==> src/rtl/divide_remainder_if.sv <==
// rtl/divide_remainder_if.sv - request/result bundle for the 2W-by-W divider
interface divide_remainder_if #(
  parameter int DATA_WIDTH = 64
);
  logic                  start;
  logic [DATA_WIDTH-1:0] n_hi;
  logic [DATA_WIDTH-1:0] n_lo;
  logic [DATA_WIDTH-1:0] d;
  logic                  ready;
  logic                  done;
  logic [DATA_WIDTH-1:0] q;
  logic [DATA_WIDTH-1:0] r;
  logic                  err;

  // requester side: issues operands and start, observes status and results
  modport master (
    output start, n_hi, n_lo, d,
    input  ready, done, q, r, err
  );

  // divider side
  modport slave (
    input  start, n_hi, n_lo, d,
    output ready, done, q, r, err
  );
endinterface

==> src/rtl/divide_remainder.sv <==
// rtl/divide_remainder.sv - sequential restoring divider, {n_hi,n_lo} / d -> q, r
module divide_remainder #(
  parameter int DATA_WIDTH = 64
) (
  input  logic               clk,
  input  logic               rst_n,
  divide_remainder_if.slave  bus
);

  localparam int                CW   = $clog2(DATA_WIDTH) + 1;
  localparam logic [CW-1:0]     LAST = CW'(DATA_WIDTH - 1);

  typedef enum logic [1:0] {
    IDLE = 2'd0,
    RUN  = 2'd1,
    DONE = 2'd2
  } state_t;

  state_t                state;
  logic [DATA_WIDTH:0]   rem;     // partial remainder, one guard bit wide
  logic [DATA_WIDTH-1:0] quo;     // dividend low word shifting out, quotient bits shifting in
  logic [DATA_WIDTH-1:0] div;     // divisor captured at acceptance
  logic [CW-1:0]         cnt;     // iteration counter

  logic [DATA_WIDTH:0]   shifted;
  logic [DATA_WIDTH:0]   diff;
  logic                  ge;
  logic [DATA_WIDTH:0]   rem_next;
  logic [DATA_WIDTH-1:0] quo_next;
  logic                  bad_req;

  assign bus.ready = (state == IDLE);

  // Division by zero, or n_hi >= d, would need a quotient wider than one word.
  assign bad_req = (bus.d == '0) || (bus.n_hi >= bus.d);

  // One restoring step: shift {rem,quo} left, subtract the divisor when it fits.
  // A set guard bit means the shifted value exceeds any divisor, so it forces a subtract.
  always_comb begin
    shifted  = {rem[DATA_WIDTH-1:0], quo[DATA_WIDTH-1]};
    diff     = shifted - {1'b0, div};
    ge       = rem[DATA_WIDTH] | (shifted >= {1'b0, div});
    rem_next = ge ? diff : shifted;
    quo_next = {quo[DATA_WIDTH-2:0], ge};
  end

  // Control FSM with registered results and done pulse.
  always_ff @(posedge clk or negedge rst_n) begin
    if (!rst_n) begin
      state    <= IDLE;
      rem      <= '0;
      quo      <= '0;
      div      <= '0;
      cnt      <= '0;
      bus.done <= 1'b0;
      bus.q    <= '0;
      bus.r    <= '0;
      bus.err  <= 1'b0;
    end else begin
      bus.done <= 1'b0;
      case (state)
        IDLE: begin
          if (bus.start) begin
            if (bad_req) begin
              bus.err <= 1'b1;
              bus.q   <= '0;
              bus.r   <= '0;
              state   <= DONE;
            end else begin
              bus.err <= 1'b0;
              rem     <= {1'b0, bus.n_hi};
              quo     <= bus.n_lo;
              div     <= bus.d;
              cnt     <= '0;
              state   <= RUN;
            end
          end
        end
        RUN: begin
          rem <= rem_next;
          quo <= quo_next;
          cnt <= cnt + CW'(1);
          if (cnt == LAST) begin
            bus.q   <= quo_next;
            bus.r   <= rem_next[DATA_WIDTH-1:0];
            // The remainder always fits one word once n_hi < d; a set top bit
            // here could only come from a quotient overflow.
            bus.err <= rem_next[DATA_WIDTH];
            state   <= DONE;
          end
        end
        DONE: begin
          bus.done <= 1'b1;
          state    <= IDLE;
        end
        default: state <= IDLE;
      endcase
    end
  end

endmodule

==> src/flat_wrapper.sv <==
// flat-port wrapper written by rule: the top's interface ports become plain ports
module divide_remainder_flat 
#(
  parameter int DATA_WIDTH = 64
)
  (clk, rst_n, bus_start, bus_n_hi, bus_n_lo, bus_d, bus_ready, bus_done, bus_q, bus_r, bus_err);
  divide_remainder_if #(.DATA_WIDTH(DATA_WIDTH)) bus_i ();
  input  logic clk;
  input  logic rst_n;
  input wire logic [$bits(bus_i.start)-1:0] bus_start;
  input wire logic [$bits(bus_i.n_hi)-1:0] bus_n_hi;
  input wire logic [$bits(bus_i.n_lo)-1:0] bus_n_lo;
  input wire logic [$bits(bus_i.d)-1:0] bus_d;
  output wire logic [$bits(bus_i.ready)-1:0] bus_ready;
  output wire logic [$bits(bus_i.done)-1:0] bus_done;
  output wire logic [$bits(bus_i.q)-1:0] bus_q;
  output wire logic [$bits(bus_i.r)-1:0] bus_r;
  output wire logic [$bits(bus_i.err)-1:0] bus_err;
  assign bus_i.start = bus_start;
  assign bus_i.n_hi = bus_n_hi;
  assign bus_i.n_lo = bus_n_lo;
  assign bus_i.d = bus_d;
  assign bus_ready = bus_i.ready;
  assign bus_done = bus_i.done;
  assign bus_q = bus_i.q;
  assign bus_r = bus_i.r;
  assign bus_err = bus_i.err;
  divide_remainder #(.DATA_WIDTH(DATA_WIDTH)) u_core (.clk(clk), .rst_n(rst_n), .bus(bus_i));
endmodule
==> config.mk <==
export PLATFORM = asap7
export DESIGN_NAME = divide_remainder_flat
export DESIGN_NICKNAME = d
export VERILOG_FILES = /design/src/rtl/divide_remainder_if.sv /design/src/rtl/divide_remainder.sv /design/src/flat_wrapper.sv
export SDC_FILE = /design/constraint.sdc
export NUM_CORES = 1
export LEC_CHECK = 0
export BUFFER_PORTS_ARGS = -buffer_cell BUFx3_ASAP7_75t_R
export CORE_ASPECT_RATIO = 2
export CORE_UTILIZATION = 57
export CORNER = BC
export DETAILED_ROUTE_END_ITERATION = 8
export PLACE_DENSITY = 0.85
export SLEW_MARGIN = 20
export SYNTH_ARGS = -nofsm -noshare
export SYNTH_HDL_FRONTEND = slang
export SYNTH_SLANG_ARGS = --single-unit
==> constraint.sdc <==
# times in ps, capacitances in fF
create_clock -name clk -period 435 [get_ports clk]
set_input_delay 108.75 -clock clk [delete_from_list [all_inputs] [get_ports clk]]
set_output_delay 108.75 -clock clk [all_outputs]
set_load 2 [all_outputs]
* Yosys cells after proc, flatten, opt, wreduce, memory -nomap -nowiden *
Cells that the tools add are included.

cells by class
  $add $sub $neg = 2
  magnitude comparators = 2
  eq/ne operators = 7
  mux-type cells = 25
  bitwise operators = 2
  reduce and logical (&&, ||, !) cells = 9

operators by type and width
  kind                                                   number
  2-to-1 mux 64 bit                                      6
  one-hot mux 64 bit (2 select lines)                    3
  2-to-1 mux 65 bit                                      3
  one-hot mux 65 bit (2 select lines)                    1
  >= comparator 65 x 64 -> 1 bit                         1
  subtractor 65 x 64 -> 65 bit                           1
  >= comparator 64 bit                                   1
  logical NOT 64 bit                                     1
  2-to-1 mux 7 bit                                       2
  one-hot mux 7 bit (2 select lines)                     1
  AND reduction 3 bit                                    3
  adder 7 x 1 -> 7 bit, second input constant            1
  equality test 7 x 6 -> 1 bit, second input constant    1
  2-to-1 mux 2 bit                                       3
  2-to-1 mux 1 bit                                       4
  inequality test 2 x 1 -> 1 bit, second input constant  2
  inequality test 2 bit, second input constant           2
  one-hot mux 2 bit (2 select lines)                     1
  AND reduction 4 bit                                    1
  equality test 2 x 1 -> 1 bit, second input constant    1
  equality test 2 bit, second input constant             1
  logical NOT 2 bit                                      1
  one-hot mux 1 bit (2 select lines)                     1
  AND reduction 2 bit                                    1
  4 further kinds                                        4

storage, ports and cells
  flip-flop bits (word level) = 332
  input bits = 195
  word-level logic and storage cells = 56

* Depth between registers and ports, before layout *
  depth after elaboration = 5
  mapped depth = 15
  mapped depth without buffers = 13

* Worst setup path before layout *
Ideal clock, no wire load.

  path type = input port to flip-flop
  start point = input bus_n_hi[46]
  end point = register, netlist name u_core.bus.r[30]
  setup time = 14.7 ps
  arrival = 372.0 ps
  data required time = 420.3 ps
  slack = 48.4 ps
  cell stages on the path = 14
  path buffers = 2
  path through = XNOR2x2 OA211x2 AND4x1 AND4x1 AND5x1 AO22x1 OR2x2 AO21x2 OAI21x1 INVx2 BUFx3 BUFx3 AND3x1 AO21x2

on the way
  longest elaborated chain between the ends = 4

RTL lines
  item                                      RTL line                source
  start, declared                           flat_wrapper.sv:11      input wire logic [$bits(bus_i.n_hi)-1:0] bus_n_hi;
  >= comparator 64 bit                      divide_remainder.sv:35  assign bad_req = (bus.d == '0) || (bus.n_hi >= bus.d);
  logical OR 1 bit                          divide_remainder.sv:35
  inequality test 2 x 1 -> 1 bit (no line)  n/a
  AND reduction 4 bit (no line)             n/a

Every way passes these cells.
A chain may end at the register's enable or synchronous reset.

* Worst setup path in the final report *
  start point = input bus_d[43]
  end point = register, netlist name u_core.bus.q[47]

on the way
  longest elaborated chain between the ends = 4
  elaborated cells between the ends (all ways) = 5
  classes of those cells = 1 x order compare; 1 x eq/ne; 3 x reduce/logical

RTL lines
  item                                                               RTL line                source
  start, declared                                                    flat_wrapper.sv:13      input wire logic [$bits(bus_i.d)-1:0] bus_d;
  >= comparator 64 bit / logical NOT 64 bit (equally long branches)  divide_remainder.sv:35
  logical OR 1 bit (*)                                               divide_remainder.sv:35
  inequality test 2 x 1 -> 1 bit (no line) (*)                       n/a
  AND reduction 4 bit (no line) (*)                                  n/a

Every way passes the cells marked *; elsewhere a longest branch is shown, timed or not.

==> results.json <==
{
  "numClockSinks": 332,
  "worstPathMaxFanout": 125,
  "critPathArrivalTime_ps": 503,
  "final_area_um2": 412,
  "hold_start": "u_core.bus.r[38]$_DFFE_PN0P_",
  "fin_setup_tns_ps": -177,
  "synth.avg_cell_area_um2": 0.131,
  "p_per_area_nw_per_um2": 4240,
  "port_buffers": 325,
  "timing.rr.start": "u_core.div[0]$_DFFE_PN0P_",
  "holdCritPathClass": "flip-flop to flip-flop",
  "synth_ff_type": "DFFASRHQNx1",
  "worst-path-buf-inv": 2,
  "stdcell_count": 3590,
  "cts_tree": "done",
  "crit_top_cell": "AND4x1",
  "m2_length_um": 2850,
  "drive_above_1_share_pct": 35.6,
  "cap_viol_max_count": 0,
  "final_core_util_pct": 66.0,
  "max_freq_mhz": 2260,
  "hold_path_end": "u_core.bus.r[38]$_DFFE_PN0P_",
  "status": "finished with violations",
  "worstSetupStartpointType": "input port",
  "num_vias": 28300,
  "nets": 3515,
  "period_share_pct": 102,
  "synth_comb_area_leader": "compound AO/OA/AOI/OAI gates",
  "drc_errors": 0,
  "chipHeight_um": 37.5,
  "fillerInstances": 3173,
  "critPathMaxStageDelay_ps": 45,
  "area_growth_pct": 15.0,
  "fin_crit_ps": 443,
  "report.final.setup_viol": 34,
  "dp.cells": 3563,
  "synth_warnings": 1,
  "ys_async_sr_fraction_pct": 100,
  "synth_cells": 2726,
  "rsz0062_at_grt": "false",
  "worstSkewPairLatency_ps": 71,
  "cts-buffers-inserted": 16,
  "detail-route-antenna-nets": 0,
  "yosys.area.top_type": "DFFASRHQNx1",
  "design.core.area_um2": 625,
  "place_area_um2": 405,
  "wirelength_um": 8850,
  "crit_required_ps": 496,
  "dr.pass1.iters": 4,
  "cpMaxStageDelayCell": "AND2x2",
  "boundaryPins": 326,
  "cp-end-kind": "flip-flop",
  "grt_pass1_vias": 24900,
  "synthTopCellsByCount": "367 x AO21x1, 332 x DFFASRHQNx1, 305 x INVx1",
  "synth_adder_area_share_pct": 0.973,
  "clk_pin_slew_ps": 15,
  "tightest_slew_ps": 229,
  "reg2reg_setup_slack_ps": 29,
  "place_congestion": 0.647,
  "ys_ff_latch": 332,
  "ys_seq_area_share_pct": 35.1,
  "vdd_ir_drop_max_uv": 3070,
  "path_cells": "BUFx3 -> XNOR2x2 -> OA211x2 -> AND4x1 -> AND4x1 -> AND5x1 -> AO22x1 -> OR2x2 -> AO21x2 -> OAI21x1 -> BUFx24 -> AND2x2 -> AO21x1",
  "cpLargestDelayFamily": "simple AND/OR/NAND/NOR gates",
  "r2r-end": "u_core.bus.r[17]$_DFFE_PN0P_",
  "post_drt_wl_per_cell_um": 2.46,
  "synth_top_area_share_pct": 35.1,
  "row_count": 131,
  "route.m3.wl_um": 4220,
  "htree_levels": 1,
  "track_usage_pct": 14.0,
  "holdWs_ps": 39.2,
  "yosysMostFrequentCell": "AO21x1",
  "synth_compound_area_share_pct": 29.2,
  "power_leakage_nw": 276,
  "via_per_inst": 7.88,
  "netlist_area_um2": 358,
  "ctsHoldBuffers": 0,
  "dp_slack_ps": -12.1,
  "start_util_pct": 57.4,
  "drt_iter0_markers": 836,
  "synth-simple-area-share_pct": 20.4,
  "maxSlewViolCount": 0,
  "grt_overflow_total": 0,
  "relSlewSlack_pct": 28.4,
  "clk_path_buf_depth": 3,
  "grt_max_degree": 126,
  "cts_root_buf": "BUFx8",
  "dieArea_um2": 739,
  "dp_hpwl_um": 6940,
  "cts_setup_buffers": 0,
  "route.m4.wl_um": 1550,
  "skew_ps": 9.11,
  "ff2ff_path_depth": 15,
  "holdPathStages": 1,
  "ctsResizeCount": 0,
  "final_hold_viol_count": 0,
  "diodes": 0,
  "synthTopCellsByArea": "DFFASRHQNx1 35%, AO21x1 9.0%, AND2x2 5.7%, OA21x2 5.0%, XNOR2x2 4.4%",
  "power_mw": 1.75,
  "yosysUniqueCellTypes": 48,
  "die_w_um": 19.7,
  "violations": "setup timing",
  "setup_ws_ps": -7.68,
  "synthXorXnorAreaFrac_pct": 7.34,
  "grt_pass1_wl_um": 13300,
  "critPathKind": "input port to flip-flop"
}
cells in the final DEF, fill, tap and decap left out, drive strengths merged, types with 19 or more instances in the layout:
cell type and instances:
OAI21 35, TIEHI 332, OR2 55, AO21 372, AND3 108, AND2 233
XNOR2 141, AOI21 90, NAND2 115, OA211 91, MAJ 25, XOR2 19
BUF 417, AO22 35, OR3 70, AO221 42, OA21 177, INV 309
AND4 30, NOR2 149, DFFASRHQN 332, OA31 23
final cells by class:
| type | instances | area, um2 | share of cell area (%) |
|---|---|---|---|
| clock buffers | 23 | 6.08 | 1.48 |
| clock inverters | 4 | 0.642 | 0.156 |
| tie cells | 332 | 14.5 | 3.52 |
| flip-flops and latches | 332 | 126 | 30.5 |
| repair buffers | 394 | 36.4 | 8.83 |
| well taps | 262 | 7.64 | 1.85 |
| inverters | 306 | 13.4 | 3.26 |
| multi-input cells | 1937 | 208 | 50.4 |
power breakdown:
group | switching, mW | internal (mW) | total, mW
combinational | 0.107 | 0.0875 | 0.194
sequential | 0.000768 | 0.752 | 0.753
clock | 0.401 | 0.398 | 0.799
total | 0.509 | 1.24 | 1.75
per-layer routing:
| metal | vias up | GRT usage [%] | part of all wire [%] |
|---|---|---|---|
| M2 | 15400 | 33.9 | 32 |
| M1 | 10100 | - | - |
| M3 | 2496 | 28.1 | 48 |
| M5 | 2 | 2.41 | 2.5 |
| M7 | - | 0 | 0 |
| M6 | 0 | 0 | 0 |
| M4 | 226 | 4.31 | 18 |
cell families (layout without fill, tap and decap cells):
family | Yosys count | after routing
AO/OA/AOI/OAI | 945 | 945
XOR/XNOR | 160 | 160
adder cells (fa/ha/maj) | 26 | 26
buffers and inverters | 456 | 727
flip-flops | 332 | 332
other | 1 | 332
AND/OR/NAND/NOR | 806 | 806
worst max path at each step:
stage	start	endpoint	slack (ps)	depth (start not counted)
finish	bus_d[43]	u_core.bus.q[47]$_DFFE_PN0P_	-8	13
detailed placement	bus_n_hi[47]	u_core.bus.q[47]$_DFFE_PN0P_	-12	13
global placement	bus_d[43]	u_core.bus.q[42]$_DFFE_PN0P_	-4	13
floorplan	bus_n_hi[46]	u_core.bus.r[30]$_DFFE_PN0P_	48	14
CTS	u_core.div[0]$_DFFE_PN0P_	u_core.bus.r[9]$_DFFE_PN0P_	37	15
global route	bus_n_hi[47]	u_core.bus.q[26]$_DFFE_PN0P_	0.4	13
state kept, by name, indices dropped and copies added, names as in the netlist:
register	count
u_core.div	64
u_core.bus.done	1
u_core.bus.q	64
u_core.quo	64
u_core.bus.err	1
u_core.state	2
u_core.bus.r	64
u_core.rem	65
u_core.cnt	7
worst reg2reg max path, delay by kind of cell (launching register included):
family / cells / stage delay [ps]
AOI/OAI and AO/OA: 6 / 132
xor gates and xnor gates: 1 / 23
adders and majority gates: 2 / 52
buffers and inverters: 3 / 54
DFF: 1 / 49
and+or+nand+nor: 3 / 77
No activity file was read; power rests on OpenSTA's default activity.
